<file path="src/rtl/vga_text_scheduler_pkg.sv">
// Shared timing constants, cell geometry and stage-2 sideband type for the VGA text scheduler.
// Optional blinking cursor is enabled with `define VGA_TEXT_CURSOR_EN.
package vga_text_pkg;

   localparam int unsigned DEF_H_ACTIVE = 640;
   localparam int unsigned DEF_H_FP     = 16;
   localparam int unsigned DEF_H_SYNC   = 96;
   localparam int unsigned DEF_H_BP     = 48;
   localparam int unsigned DEF_V_ACTIVE = 480;
   localparam int unsigned DEF_V_FP     = 10;
   localparam int unsigned DEF_V_SYNC   = 2;
   localparam int unsigned DEF_V_BP     = 33;

   localparam int unsigned H_TOTAL  = DEF_H_ACTIVE + DEF_H_FP + DEF_H_SYNC + DEF_H_BP;
   localparam int unsigned V_TOTAL  = DEF_V_ACTIVE + DEF_V_FP + DEF_V_SYNC + DEF_V_BP;
   localparam int unsigned HS_START = DEF_H_ACTIVE + DEF_H_FP;
   localparam int unsigned HS_END   = HS_START + DEF_H_SYNC - 1;
   localparam int unsigned VS_START = DEF_V_ACTIVE + DEF_V_FP;
   localparam int unsigned VS_END   = VS_START + DEF_V_SYNC - 1;

   localparam int unsigned CELL_W = 8;
   localparam int unsigned CELL_H = 16;
   localparam int unsigned CNT_W  = 10;

   typedef logic [CNT_W-1:0] cnt_t;

   typedef struct packed {
      logic       hsync;
      logic       vsync;
      logic       blank;
      logic [2:0] columna;
      logic [3:0] fila;
   } sideband_t;

   localparam sideband_t SIDEBAND_RST = '{hsync: 1'b1, vsync: 1'b1, blank: 1'b1,
                                          columna: 3'd0, fila: 4'd0};

   function automatic logic in_window(cnt_t x, cnt_t lo, cnt_t hi);
      return (x >= lo) && (x <= hi);
   endfunction

endpackage

</file>
<file path="src/rtl/vga_text_scheduler_if.sv">
// Memory-fetch and pixel-stage bundle of the VGA text scheduler.
// Cursor position inputs exist only with `define VGA_TEXT_CURSOR_EN.
interface vga_text_scheduler_if #(
   parameter int unsigned TADDR_W = 12
);
   logic [TADDR_W-1:0] text_addr;
   logic [7:0]         text_data;
   logic [11:0]        font_addr;
   logic [7:0]         font_data;
   logic [7:0]         caracter_fila;
   logic [2:0]         columna;
   logic [3:0]         fila;
   logic               hsync;
   logic               vsync;
   logic               VGA_blank;
   logic               frame_start;
`ifdef VGA_TEXT_CURSOR_EN
   logic [6:0]         cursor_col;
   logic [4:0]         cursor_row;
`endif

   modport master (
      output text_addr, font_addr, caracter_fila, columna, fila,
      output hsync, vsync, VGA_blank, frame_start,
`ifdef VGA_TEXT_CURSOR_EN
      input  cursor_col, cursor_row,
`endif
      input  text_data, font_data
   );

   modport slave (
      input  text_addr, font_addr, caracter_fila, columna, fila,
      input  hsync, vsync, VGA_blank, frame_start,
`ifdef VGA_TEXT_CURSOR_EN
      output cursor_col, cursor_row,
`endif
      output text_data, font_data
   );
endinterface

</file>
<file path="src/rtl/vga_text_scheduler_timing.sv">
// Stage-0 raster timing: h/v counters, raw sync/blank and the frame_start pulse.
// Counters hold at 0 for one cycle after reset so h=0,v=0 is the first cycle with rst low.
module vga_timing_gen
   import vga_text_pkg::*;
#(
   parameter int unsigned H_ACTIVE = DEF_H_ACTIVE,
   parameter int unsigned H_FP     = DEF_H_FP,
   parameter int unsigned H_SYNC   = DEF_H_SYNC,
   parameter int unsigned H_BP     = DEF_H_BP,
   parameter int unsigned V_ACTIVE = DEF_V_ACTIVE,
   parameter int unsigned V_FP     = DEF_V_FP,
   parameter int unsigned V_SYNC   = DEF_V_SYNC,
   parameter int unsigned V_BP     = DEF_V_BP
) (
   input  logic clk,
   input  logic rst,
   output cnt_t h_cnt_o,
   output cnt_t v_cnt_o,
   output logic h_wrap_o,
   output logic v_wrap_o,
   output logic live_o,
   output logic hsync0_o,
   output logic vsync0_o,
   output logic blank0_o,
   output logic frame_start_o
);
   localparam cnt_t H_LAST = cnt_t'(H_ACTIVE + H_FP + H_SYNC + H_BP - 1);
   localparam cnt_t V_LAST = cnt_t'(V_ACTIVE + V_FP + V_SYNC + V_BP - 1);
   localparam cnt_t H_ACT  = cnt_t'(H_ACTIVE);
   localparam cnt_t V_ACT  = cnt_t'(V_ACTIVE);
   localparam cnt_t HS_LO  = cnt_t'(H_ACTIVE + H_FP);
   localparam cnt_t HS_HI  = cnt_t'(H_ACTIVE + H_FP + H_SYNC - 1);
   localparam cnt_t VS_LO  = cnt_t'(V_ACTIVE + V_FP);
   localparam cnt_t VS_HI  = cnt_t'(V_ACTIVE + V_FP + V_SYNC - 1);

   cnt_t h_q, h_d, v_q, v_d;
   logic run_q, fs_q, fs_d;

   assign h_wrap_o = run_q && (h_q == H_LAST);
   assign v_wrap_o = h_wrap_o && (v_q == V_LAST);

   always_comb begin
      h_d = h_q;
      v_d = v_q;
      if (h_wrap_o) begin
         h_d = '0;
         v_d = (v_q == V_LAST) ? '0 : v_q + cnt_t'(1);
      end else if (run_q) begin
         h_d = h_q + cnt_t'(1);
      end
      fs_d = (h_d == '0) && (v_d == '0);
   end

   always_ff @(posedge clk) begin
      if (rst) begin
         h_q   <= '0;
         v_q   <= '0;
         run_q <= 1'b0;
         fs_q  <= 1'b0;
      end else begin
         h_q   <= h_d;
         v_q   <= v_d;
         run_q <= 1'b1;
         fs_q  <= fs_d;
      end
   end

   assign h_cnt_o       = h_q;
   assign v_cnt_o       = v_q;
   assign live_o        = run_q;
   assign frame_start_o = fs_q;
   assign blank0_o      = (h_q >= H_ACT) || (v_q >= V_ACT);
   assign hsync0_o      = !in_window(h_q, HS_LO, HS_HI);
   assign vsync0_o      = !in_window(v_q, VS_LO, VS_HI);

endmodule

</file>
<file path="src/rtl/vga_text_scheduler.sv">
// VGA text-mode fetch sequencer: text RAM then font ROM fetch per cell, sideband aligned 2 cycles.
// Optional blinking cursor block (bottom two glyph lines) with `define VGA_TEXT_CURSOR_EN.
module vga_text_scheduler
   import vga_text_pkg::*;
#(
   parameter int unsigned H_ACTIVE = DEF_H_ACTIVE,
   parameter int unsigned H_FP     = DEF_H_FP,
   parameter int unsigned H_SYNC   = DEF_H_SYNC,
   parameter int unsigned H_BP     = DEF_H_BP,
   parameter int unsigned V_ACTIVE = DEF_V_ACTIVE,
   parameter int unsigned V_FP     = DEF_V_FP,
   parameter int unsigned V_SYNC   = DEF_V_SYNC,
   parameter int unsigned V_BP     = DEF_V_BP,
   parameter int unsigned COLS     = 80,
   parameter int unsigned ROWS     = 30,
   parameter int unsigned TADDR_W  = 12
) (
   input logic                 clk,
   input logic                 rst,
   vga_text_scheduler_if.master bus
);
   localparam cnt_t ROW_END = cnt_t'(ROWS * CELL_H);

   cnt_t      h_cnt, v_cnt;
   logic      h_wrap, v_wrap, live, hsync0, vsync0, blank0;
   sideband_t sb0, sb1_q, sb2_q;
   logic      live1_q, live2_q;
   logic [TADDR_W-1:0] row_base_q, row_base_d;
   logic [7:0] glyph;

   vga_timing_gen #(
      .H_ACTIVE(H_ACTIVE), .H_FP(H_FP), .H_SYNC(H_SYNC), .H_BP(H_BP),
      .V_ACTIVE(V_ACTIVE), .V_FP(V_FP), .V_SYNC(V_SYNC), .V_BP(V_BP)
   ) u_timing (
      .clk(clk), .rst(rst),
      .h_cnt_o(h_cnt), .v_cnt_o(v_cnt),
      .h_wrap_o(h_wrap), .v_wrap_o(v_wrap), .live_o(live),
      .hsync0_o(hsync0), .vsync0_o(vsync0), .blank0_o(blank0),
      .frame_start_o(bus.frame_start)
   );

   // Row base advances by COLS after the last line of each character row.
   always_comb begin
      row_base_d = row_base_q;
      if (v_wrap) begin
         row_base_d = '0;
      end else if (h_wrap && (v_cnt[3:0] == 4'hF) && (v_cnt < ROW_END)) begin
         row_base_d = row_base_q + TADDR_W'(COLS);
      end
   end

   assign bus.text_addr = blank0 ? '0 : row_base_q + TADDR_W'(h_cnt[CNT_W-1:3]);

   assign sb0 = '{hsync: hsync0, vsync: vsync0, blank: blank0,
                  columna: h_cnt[2:0], fila: v_cnt[3:0]};

   always_ff @(posedge clk) begin
      if (rst) begin
         row_base_q <= '0;
         sb1_q      <= SIDEBAND_RST;
         sb2_q      <= SIDEBAND_RST;
         live1_q    <= 1'b0;
         live2_q    <= 1'b0;
      end else begin
         row_base_q <= row_base_d;
         sb1_q      <= live ? sb0 : SIDEBAND_RST;
         sb2_q      <= sb1_q;
         live1_q    <= live;
         live2_q    <= live1_q;
      end
   end

   assign bus.font_addr = live1_q ? {sb1_q.fila, bus.text_data} : '0;

`ifdef VGA_TEXT_CURSOR_EN
   logic [6:0] col1_q, col2_q;
   logic [4:0] row1_q, row2_q;
   logic [5:0] frame_q;

   always_ff @(posedge clk) begin
      if (rst) begin
         col1_q  <= '0;
         col2_q  <= '0;
         row1_q  <= '0;
         row2_q  <= '0;
         frame_q <= '0;
      end else begin
         col1_q  <= h_cnt[CNT_W-1:3];
         col2_q  <= col1_q;
         row1_q  <= v_cnt[8:4];
         row2_q  <= row1_q;
         frame_q <= v_wrap ? frame_q + 6'd1 : frame_q;
      end
   end
`endif

   // The ROM word arrives in the stage-2 cycle itself, so the glyph is muxed, not re-registered;
   // live2_q masks it to 0 until the pipeline has refilled after reset.
   always_comb begin
      glyph = live2_q ? bus.font_data : '0;
`ifdef VGA_TEXT_CURSOR_EN
      if (live2_q && frame_q[5] && (col2_q == bus.cursor_col) &&
          (row2_q == bus.cursor_row) && (sb2_q.fila >= 4'd14)) begin
         glyph = 8'hFF;
      end
`endif
   end

   assign bus.caracter_fila = glyph;
   assign bus.columna       = sb2_q.columna;
   assign bus.fila          = sb2_q.fila;
   assign bus.hsync         = sb2_q.hsync;
   assign bus.vsync         = sb2_q.vsync;
   assign bus.VGA_blank     = sb2_q.blank;

endmodule

</file>
<file path="src/flat_wrapper.sv">
// flat-port wrapper written by rule: the top's interface ports become plain ports
module vga_text_scheduler_flat import vga_text_pkg::*;
#(
   parameter int unsigned H_ACTIVE = DEF_H_ACTIVE,
   parameter int unsigned H_FP     = DEF_H_FP,
   parameter int unsigned H_SYNC   = DEF_H_SYNC,
   parameter int unsigned H_BP     = DEF_H_BP,
   parameter int unsigned V_ACTIVE = DEF_V_ACTIVE,
   parameter int unsigned V_FP     = DEF_V_FP,
   parameter int unsigned V_SYNC   = DEF_V_SYNC,
   parameter int unsigned V_BP     = DEF_V_BP,
   parameter int unsigned COLS     = 80,
   parameter int unsigned ROWS     = 30,
   parameter int unsigned TADDR_W  = 12
)
  (clk, rst, bus_text_addr, bus_font_addr, bus_caracter_fila, bus_columna, bus_fila, bus_hsync, bus_vsync, bus_VGA_blank, bus_frame_start, bus_text_data, bus_font_data);
  vga_text_scheduler_if #(.TADDR_W(TADDR_W)) bus_i ();
  input logic clk;
  input logic rst;
  output wire logic [$bits(bus_i.text_addr)-1:0] bus_text_addr;
  output wire logic [$bits(bus_i.font_addr)-1:0] bus_font_addr;
  output wire logic [$bits(bus_i.caracter_fila)-1:0] bus_caracter_fila;
  output wire logic [$bits(bus_i.columna)-1:0] bus_columna;
  output wire logic [$bits(bus_i.fila)-1:0] bus_fila;
  output wire logic [$bits(bus_i.hsync)-1:0] bus_hsync;
  output wire logic [$bits(bus_i.vsync)-1:0] bus_vsync;
  output wire logic [$bits(bus_i.VGA_blank)-1:0] bus_VGA_blank;
  output wire logic [$bits(bus_i.frame_start)-1:0] bus_frame_start;
  input wire logic [$bits(bus_i.text_data)-1:0] bus_text_data;
  input wire logic [$bits(bus_i.font_data)-1:0] bus_font_data;
  assign bus_text_addr = bus_i.text_addr;
  assign bus_font_addr = bus_i.font_addr;
  assign bus_caracter_fila = bus_i.caracter_fila;
  assign bus_columna = bus_i.columna;
  assign bus_fila = bus_i.fila;
  assign bus_hsync = bus_i.hsync;
  assign bus_vsync = bus_i.vsync;
  assign bus_VGA_blank = bus_i.VGA_blank;
  assign bus_frame_start = bus_i.frame_start;
  assign bus_i.text_data = bus_text_data;
  assign bus_i.font_data = bus_font_data;
  vga_text_scheduler #(.H_ACTIVE(H_ACTIVE), .H_FP(H_FP), .H_SYNC(H_SYNC), .H_BP(H_BP), .V_ACTIVE(V_ACTIVE), .V_FP(V_FP), .V_SYNC(V_SYNC), .V_BP(V_BP), .COLS(COLS), .ROWS(ROWS), .TADDR_W(TADDR_W)) u_core (.clk(clk), .rst(rst), .bus(bus_i));
endmodule
</file>
<file path="config.mk">
export PLATFORM = ihp-sg13g2
export DESIGN_NAME = vga_text_scheduler_flat
export DESIGN_NICKNAME = d
export VERILOG_FILES = /design/src/rtl/vga_text_scheduler_pkg.sv /design/src/rtl/vga_text_scheduler_if.sv /design/src/rtl/vga_text_scheduler_timing.sv /design/src/rtl/vga_text_scheduler.sv /design/src/flat_wrapper.sv
export SDC_FILE = /design/constraint.sdc
export NUM_CORES = 1
export LEC_CHECK = 0
export ABC_AREA = 1
export BUFFER_PORTS_ARGS = -buffer_cell sg13g2_buf_1
export CAP_MARGIN = 20
export CORE_UTILIZATION = 56
export CTS_BUF_LIST = sg13g2_buf_2 sg13g2_buf_4 sg13g2_buf_8
export DETAILED_ROUTE_END_ITERATION = 10
export HOLD_SLACK_MARGIN = 0.06
export PLACE_DENSITY = 0.83
export SYNTH_ARGS = -nofsm -noshare
export SYNTH_HDL_FRONTEND = slang
export SYNTH_SLANG_ARGS = --single-unit
</file>
<file path="constraint.sdc">
create_clock -name clk -period 1.7 [get_ports clk]
set_input_delay 0.34 -clock clk [delete_from_list [all_inputs] [get_ports clk]]
set_output_delay 0.34 -clock clk [all_outputs]
set_load 0.01 [all_outputs]
</file>
==> flow_summary.ini, run 1 <==
[outcome]
status = finished with violations
violations = negative setup slack

[detailed_routing]
metal4WireLength_um = 422
highest_layer = Metal5
drt_iter0_markers = 105
wl_metal2_mm = 4.44
wl_per_cell_um = 18.0
firstDrtPassIters = 4
vias_per_cell = 4.95
vias = 2409
wl_metal3_mm = 3.90
drc = 0
ant_nets = 0
totalWireLength_mm = 8.76

[global_route]
grt_pass1_vias = 2327
overflow = 0
antenna_found_initial = 0
grt_max_degree = 9
grt_pass1_wl_mm = 13.8
grt_usage_pct = 7.41

[layout]
drive_gt1_share_pct = 6.98
antenna_cells = 0
stdcell_area_um2 = 6020
area_growth_pct = 24.3
final.fill_count = 418
nets = 503

[logic_synthesis]
synth.area.top_cells = dfrbpq_1 (53%), nand2_1 (10%), nor2_1 (8.8%)
yosysSeqAreaShare_pct = 52.6
yosys_warnings = 1
yosys.area.top_type = dfrbpq_1
synth_flop_cell = dfrbpq_1
netlist_instances = 342
yosys-top-cells-count = nand2_1 (69), nor2_1 (59), dfrbpq_1 (52), inv_1 (52), nor3_1 (21)
yosysMostFrequentCell = nand2_1
syn_avg_cell_area_um2 = 14.2
ys_seq_elements = 52
yosysTopAreaCellShare_pct = 52.6
synth_area_um2 = 4840
yosysUniqueCellTypes = 25

[clocking]
hold_buffers = 0
clkTransAtPathRegs_ns = 0.05
worstSkewPairLatency_ns = 0.23
cts_root_buf = buf_4
numCtsBuffers = 9
cts_max_level = 3
cts_tree = done
clock_path_buffers = 2
cts.sinks = 52

[timing]
finalSetupViolCount = 2
setup_tns_ns = -0.0347
fin_skew_ns = 0.00979
max_freq_ghz = 0.580
timing.hold.ws_ns = 0.262
slew_violations = 0
rsz0062_at_grt = yes
hold_viol = 0
fin_ws_ns = -0.0241
max-slew-margin-rel_pct = 90.2
min_period_ns = 1.72
max_slew.worst_pin.slew_ns = 0.246
drv_fanout = 0
fin_crit_sh_pct = 101

[power_and_ir_drop]
p_per_area_nw_per_um2 = 363
peakVddDrop_v = 0.00439
p_leak_nw = 172

[place]
dpl_cell_area_um2 = 5710
dp_hpwl_mm = 6.92
portBuffers = 60
gp_congestion = 0.452

[setup_path]
critical_path_class = flop to output port
regToRegSetupSlack_ns = 0.11
r2r-start = u_core.u_timing.live_o
startpoint_type = flop
crit_required_ns = 1.36
cpPeakStageDelay_ns = 0.20
critPathCaptureType = output port
cpMaxStageDelayCell = dfrbpq_2
worstReg2RegEnd = u_core.u_timing.frame_start_o
cp_max_fo = 3
crit_chain = xnor2_1 > nor2_2 > a21oi_2 > a21oi_2 > and2_1 > and2_2 > nand2_2 > nor2_2 > buf_1 > nor3_2 > buf_2
crit_start = u_core.row_base_q[5]
crit_arrival_ns = 1.38
reg2regPathDepth = 10

[min_path]
worst_hold_path.endpoint = u_core.bus.columna[0]
holdCritStartpoint = u_core.sb1_q[4]
hold_class = flop to flop
whs_path_depth = 1

[floorplan]
die_h_um = 128
die_w_um = 128
core_um2 = 8400
io_pins = 61
die_area_um2 = 16400
initial_utilization_pct = 57.6
taps = 0
rows = 24

[job]
drv_cap = 0
==> cell type report <==
cell class                 count  area [um2]  area share [%]
multi-input combinational    230        2000            33.3
inverter                      53         292            4.85
clock buffer                   9         131            2.17
clock inverter                 4        21.8           0.362
timing repair buffer          87         640            10.6
sequential                    52        2550            42.4
tie                           52         377            6.27
==> layer usage <==
layer	vias to the layer above	GRT usage (%)
Metal1	1332	-
Metal3	70	11.4
Metal2	1005	19.0
Metal4	2	0.234
Metal5	-	0
==> sequential cells by signal (all words and copies together), names as in the netlist <==
signal                         count
u_core.bus.fila                    4
u_core.bus.VGA_blank               1
u_core.row_base_q                  8
u_core.live1_q                     1
u_core.u_timing.v_cnt_o           10
u_core.bus.vsync                   1
u_core.u_timing.frame_start_o      1
u_core.u_timing.live_o             1
u_core.bus.hsync                   1
u_core.bus.columna                 3
u_core.u_timing.h_cnt_o           10
u_core.sb1_q                      10
u_core.live2_q                     1
==> kinds of logic after synthesis <==
logic type	Yosys count	synth area share [%]
flops	52	52.6
simple gates	209	35.4
other cells	1	0.150
buf+inv	59	6.89
compound gates	12	2.25
xor+xnor	9	2.70
==> critical path, delay by kind of cell (launching register included) <==
kind,cells,cell delay (ns)
buf+inv,2,0.18
compound gates,2,0.14
flops,1,0.20
xor+xnor,1,0.13
simple gates,6,0.52
==> power breakdown <==
part / internal, mW / total [mW] / switching (mW)
Combinational: 0.0249 / 0.0762 / 0.0513
Sequential: 1.65 / 1.65 / 0.00551
Clock: 0.202 / 0.457 / 0.254
Total: 1.87 / 2.19 / 0.311
==> how the worst max path moves through the flow <==
stage | end | slack [ns] | depth (start not counted)
floorplan | u_core.u_timing.frame_start_o | 0.20 | 11
global placement | bus_text_addr[11] | 0.14 | 11
detailed placement | bus_text_addr[11] | 0.09 | 11
CTS | bus_text_addr[10] | 0.01 | 11
global route | bus_text_addr[10] | -0.12 | 11
finish | bus_text_addr[10] | -0.02 | 11
==> stage by stage <==
| stage | util, % | instances | setup slack [ns] | power [mW] |
|---|---|---|---|---|
| finish | 71.6 | 487 | -0.0241 | 2.19 |
| detailed placement | 67.9 | 461 | 0.0933 | 1.75 |
| global placement | 67.9 | 461 | 0.142 | 1.75 |
| floorplan | - | 393 | 0.205 | 1.72 |
| CTS | 71.1 | 486 | 0.0108 | 2.20 |
| global route | 71.6 | 487 | -0.121 | 2.26 |
==> timing repair <==
action,4_1_cts,5_1_grt
setup buffers,12,4
setup endpoints to repair,4,6
gates resized for setup,10,8
pin swaps,4,6
==> placed cells by master (no fill, tap or decap), drive strengths merged <==
master	Yosys	layout
dfrbpq	52	52
nand2	70	70
nor4	4	4
nor2	60	60
and3	2	2
a21oi	9	9
nand4	4	4
nand3b	1	1
nor3	22	22
o21ai	3	3
nor2b	13	13
nand3	15	15
xnor2	8	8
tiehi	1	52
inv	53	57
buf	6	96
nand2b	8	8
xor2	1	1
and2	10	10
Power figures use the tool's default switching activity.
==> run 2: changes to the inputs <==
==> constraint.sdc (replaced) <==
create_clock -name clk -period 1.7 [get_ports clk]
set_input_delay 0.085 -clock clk [delete_from_list [all_inputs] [get_ports clk]]
set_output_delay 0.085 -clock clk [all_outputs]
set_load 0.01 [all_outputs]
==> run 2 against run 1 <==
  * The run now ends clean
  * Hold slack got worse by 0.19 ns
  * Sequential share of layout area rose by 1.0 points
  * First-iteration DRC count rose by 11%
  * Total power decreased by 0.33%
  * Die area unchanged
  * Critical path type is now flop to flop
  * Critical endpoint is now u_core.row_base_q[10]
  * Highest routed layer is now Metal4
==> flow_summary.ini, run 2 (synthesized netlist as in run 1, its figures left out) <==
[floorplan]
io_pins = 61
core_um2 = 8400
taps = 0
die_w_um = 128
rows = 24
die_area_um2 = 16400
die_h_um = 128
initial_utilization_pct = 57.6

[setup_path]
critPathTopFamily = simple AND/OR/NAND/NOR gates
critPathMostFrequentCell = nand3_1
cp_max_fo = 6
startpoint_type = flop
regToRegSetupSlack_ns = 0.17
crit_required_ns = 1.80
critPathCaptureType = flop
cpPeakStageDelay_ns = 0.22
cp_num_buf_inv = 2
critical_path_class = flop to flop
crit_chain = nand2_2 > nor3_2 > nand3_1 > buf_4 > nor2_2 > nand3_1 > nor2b_2 > inv_2 > nor4_2 > nor2_1 > nor3_1
crit_arrival_ns = 1.63
cpMaxStageDelayCell = dfrbpq_1

[global_route]
grt_pass1_wl_mm = 13.6
grt_max_degree = 9
overflow = 0
antenna_found_initial = 0
grt_pass1_vias = 2331
grt_usage_pct = 7.43

[layout]
final_cells = 470
antenna_cells = 0
drive_gt1_share_pct = 5.74
multi_input_area_um2 = 1980
final_util_pct = 69.9
nets = 486
final.fill_count = 428
mostFrequentLayoutCells = nand2_1 (68), buf_1 (68), nor2_1 (58), inv_1 (56), tiehi (52)
area_growth_pct = 21.3
register_area_um2 = 2550

[timing]
slew_violations = 0
fin_crit_sh_pct = 90.2
drv_fanout = 0
timing.hold.ws_ns = 0.0770
fin_skew_ns = 0.00497
hold_viol = 0
rsz0062_at_grt = no
setup_tns_ns = 0
min_period_ns = 1.53
max_freq_ghz = 0.652
finalSetupViolCount = 0
max-slew-margin-rel_pct = 91.0
max_slew.worst_pin.slew_ns = 0.225

[clocking]
numCtsBuffers = 9
clkTransAtPathRegs_ns = 0.05
cts.sinks = 52
clock_path_buffers = 2
cts_max_level = 3
worstSkewPairLatency_ns = 0.23
cts_tree = done
hold_buffers = 0
cts_root_buf = buf_4

[place]
gp_congestion = 0.452
dp.cells = 456
dp_hpwl_mm = 6.97
portBuffers = 60

[detailed_routing]
metal4WireLength_um = 257
totalWireLength_mm = 8.51
ant_nets = 0
wl_metal2_mm = 4.45
wl_metal3_mm = 3.80
drc = 0
wl_per_cell_um = 18.1
vias_per_cell = 5.04
drt_iter0_markers = 117
vias = 2370
firstDrtPassIters = 5

[power_and_ir_drop]
peakVddDrop_v = 0.00296
p_leak_nw = 177
p_per_area_nw_per_um2 = 371
finalPower_mw = 2.18

[job]
drv_cap = 0

[outcome]
status = finished, final reports clean

[min_path]
hold_class = primary input to flop
-- run 2: worst paths after layout --
| check | from | to | cells after the start |
|---|---|---|---|
| worst max-delay path | u_core.u_timing.live_o | u_core.row_base_q[10] | 11 |
| worst min-delay path | rst | u_core.u_timing.h_cnt_o[5] | 2 |
| worst max register to register | u_core.u_timing.live_o | u_core.row_base_q[10] | 11 |
| worst min register to register | u_core.sb1_q[4] | u_core.bus.columna[0] | 1 |
-- run 2: final cells by class --
type                       instances  area share [%]
tie                               52            6.42
clock inverter                     4           0.371
clock buffer                       9            2.22
sequential                        52            43.5
timing repair buffer              70            8.80
inverter                          53            4.94
multi-input combinational        230            33.8
-- run 2: stage by stage --
step                setup slack, ns  cell area (um2)
global route                0.00964             5880
finish                        0.167             5880
floorplan                     0.205             5210
detailed placement            0.182             5670
global placement              0.227             5670
CTS                          0.0388             5820
-- run 2: metal layers --
metal	global-route usage, %	vias up	part of all wire [%]
Metal2	19.6	1021	52
Metal1	-	1299	-
Metal5	0	-	0
Metal4	0.117	0	3.0
Metal3	11.0	50	45
-- run 2: worst register-to-register path: stages, from the launching register on --
cell and delay, ns:
dfrbpq_1 0.22, nand2_2 0.10, nor3_2 0.10, nand3_1 0.10, buf_4 0.10, nor2_2 0.05, nand3_1 0.18, nor2b_2 0.15
inv_2 0.10, nor4_2 0.15, nor2_1 0.07, nor3_1 0.09
-- run 2: timing repair --
action                                  CTS  global route
endpoints found under the setup margin    0             8
gates resized for setup                   0            11
setup buffers                             0             1
-- run 2: power breakdown --
group          internal (mW)  switching (mW)
combinational         0.0245          0.0521
sequential              1.65         0.00593
clock                  0.202           0.246
==> run 3: changes to the inputs <==
==> constraint.sdc (replaced) <==
create_clock -name clk -period 1.5 [get_ports clk]
set_input_delay 0.075 -clock clk [delete_from_list [all_inputs] [get_ports clk]]
set_output_delay 0.075 -clock clk [all_outputs]
set_load 0.01 [all_outputs]
==> run 3 against run 2 <==
  * Combinational power up 25%
  * Non-clock buffer count up 25
  * Register-to-register slack worse by 0.14 ns
  * Global-route usage up 0.32 points
  * Die area unchanged
  * Sequential share of layout area down 1.8 points
  * Clock skew up 0.0014 ns
  * Hold slack better by 0.18 ns
  * Largest cell class unchanged
  * Largest power group unchanged
==> flow_summary.ini, run 3 (synthesized netlist as in run 1, its figures left out) <==
[floorplan]
initial_utilization_pct = 57.6
die_area_um2 = 16400
die_w_um = 128
core_um2 = 8400
io_pins = 61
taps = 0
die_h_um = 128
rows = 24

[layout]
drive_gt1_share_pct = 9.90
area_growth_pct = 26.9
antenna_cells = 0
mostFrequentLayoutCells = buf_1 (87), nand2_1 (64), inv_1 (56), tiehi (52), nor2_1 (50)
final_common_cell = buf_1
nets = 511
final_util_pct = 73.1

[min_path]
hold_class = flop to flop

[power_and_ir_drop]
internal_power_mw = 2.13
clock_power_share_pct = 20.7
switching_share_pct = 14.3
peakVddDrop_v = 0.00337
comb_power_share_pct = 3.9
p_leak_nw = 166
sequentialPowerShare_pct = 75.4
p_per_area_nw_per_um2 = 405
finalPower_mw = 2.49
netSwitchingPower_uw = 355

[detailed_routing]
vias_per_cell = 4.95
vias = 2452
wl_per_cell_um = 18.5
ant_nets = 0
drt_iter0_markers = 199
firstDrtPassIters = 4
drc = 0
totalWireLength_mm = 9.14

[global_route]
antenna_found_initial = 0
grt_pass1_wl_mm = 14.1
grt_max_degree = 9
grt_usage_pct = 7.74
overflow = 0
grt_pass1_vias = 2361

[timing]
slew_violations = 0
max-slew-margin-rel_pct = 91.2
timing.hold.ws_ns = 0.260
fin_skew_ns = 0.00634
max_slew.worst_pin.slew_ns = 0.221
drv_fanout = 0
fin_ws_ns = 0.0242
rsz0062_at_grt = yes
fin_crit_sh_pct = 98.4
max_freq_ghz = 0.678
setup_tns_ns = 0
hold_viol = 0
min_period_ns = 1.48
finalSetupViolCount = 0

[clocking]
clkTransAtPathRegs_ns = 0.05
worstSkewPairLatency_ns = 0.23
numCtsBuffers = 9
cts_tree = done
cts.sinks = 52
cts_max_level = 3
clock_path_buffers = 2
cts_root_buf = buf_4

[setup_path]
critPathTopFamily = simple AND/OR/NAND/NOR gates
critPathCaptureType = flop
crit_chain = nand2_2 > nor3_2 > nand3_1 > nor2_2 > nand3_1 > buf_2 > nor2b_2 > inv_4 > nor4_2 > nor2_1 > nor3_1
critical_path_class = flop to flop
cp_max_fo = 6
cpPeakStageDelay_ns = 0.20
cpMaxStageDelayCell = dfrbpq_2
critPathMostFrequentCell = nand3_1
cp_num_buf_inv = 2
startpoint_type = flop
crit_required_ns = 1.60
crit_arrival_ns = 1.58

[place]
portBuffers = 60
dp_hpwl_mm = 7.31
gp_congestion = 0.452
pre_cts_ws_ns = 0.0247

[job]
drv_cap = 0

[outcome]
status = finished, final reports clean
-- run 3: power groups by stage --
stage / logic [mW] / registers [mW] / clock network (mW)
finish: 0.0961 / 1.88 / 0.515
global route: 0.110 / 1.87 / 0.584
CTS: 0.0892 / 1.87 / 0.533
detailed placement: 0.0873 / 1.90 / 0
global placement: 0.0845 / 1.90 / 0
floorplan: 0.0526 / 1.90 / 0
-- run 3: worst paths after layout --
path,end,start,cells past startpoint,slack [ns]
worst max-delay path,u_core.row_base_q[10],u_core.u_timing.h_cnt_o[0],11,0.02
worst min-delay path,u_core.bus.columna[2],u_core.sb1_q[6],1,0.26
worst min register to register,u_core.bus.columna[2],u_core.sb1_q[6],1,0.26
worst max register to register,u_core.row_base_q[10],u_core.u_timing.h_cnt_o[0],11,0.02
-- run 3: layer usage --
metal | routed length [um] | share of wire [%] | track usage [%]
Metal4 | 373 | 4.1 | 0.0292
Metal3 | 3880 | 42 | 11.2
Metal5 | 0 | 0 | 0
Metal2 | 4890 | 53 | 20.9
-- run 3: stage by stage --
step / instance area, um2 / instances
floorplan: 5210 / 393
global placement: 5740 / 466
detailed placement: 5740 / 466
CTS: 5950 / 481
global route: 6140 / 495
finish: 6140 / 495
-- run 3: final cells by class --
class                      instances  area [um2]
sequential                        52        2560
fill                             412        2260
multi-input combinational        230        2050
timing repair buffer              95         711
tie                               52         377
inverter                          53         294
clock buffer                       9         131
clock inverter                     4        21.8
-- run 3: repair_timing --
item | in CTS | in global routing
setup buffers | 1 | 14
endpoints found under the setup margin | 3 | 22
pin swaps | 0 | 14
hold buffers | 1 | 0
resized for setup | 9 | 26
hold endpoints to repair | 2 | 0
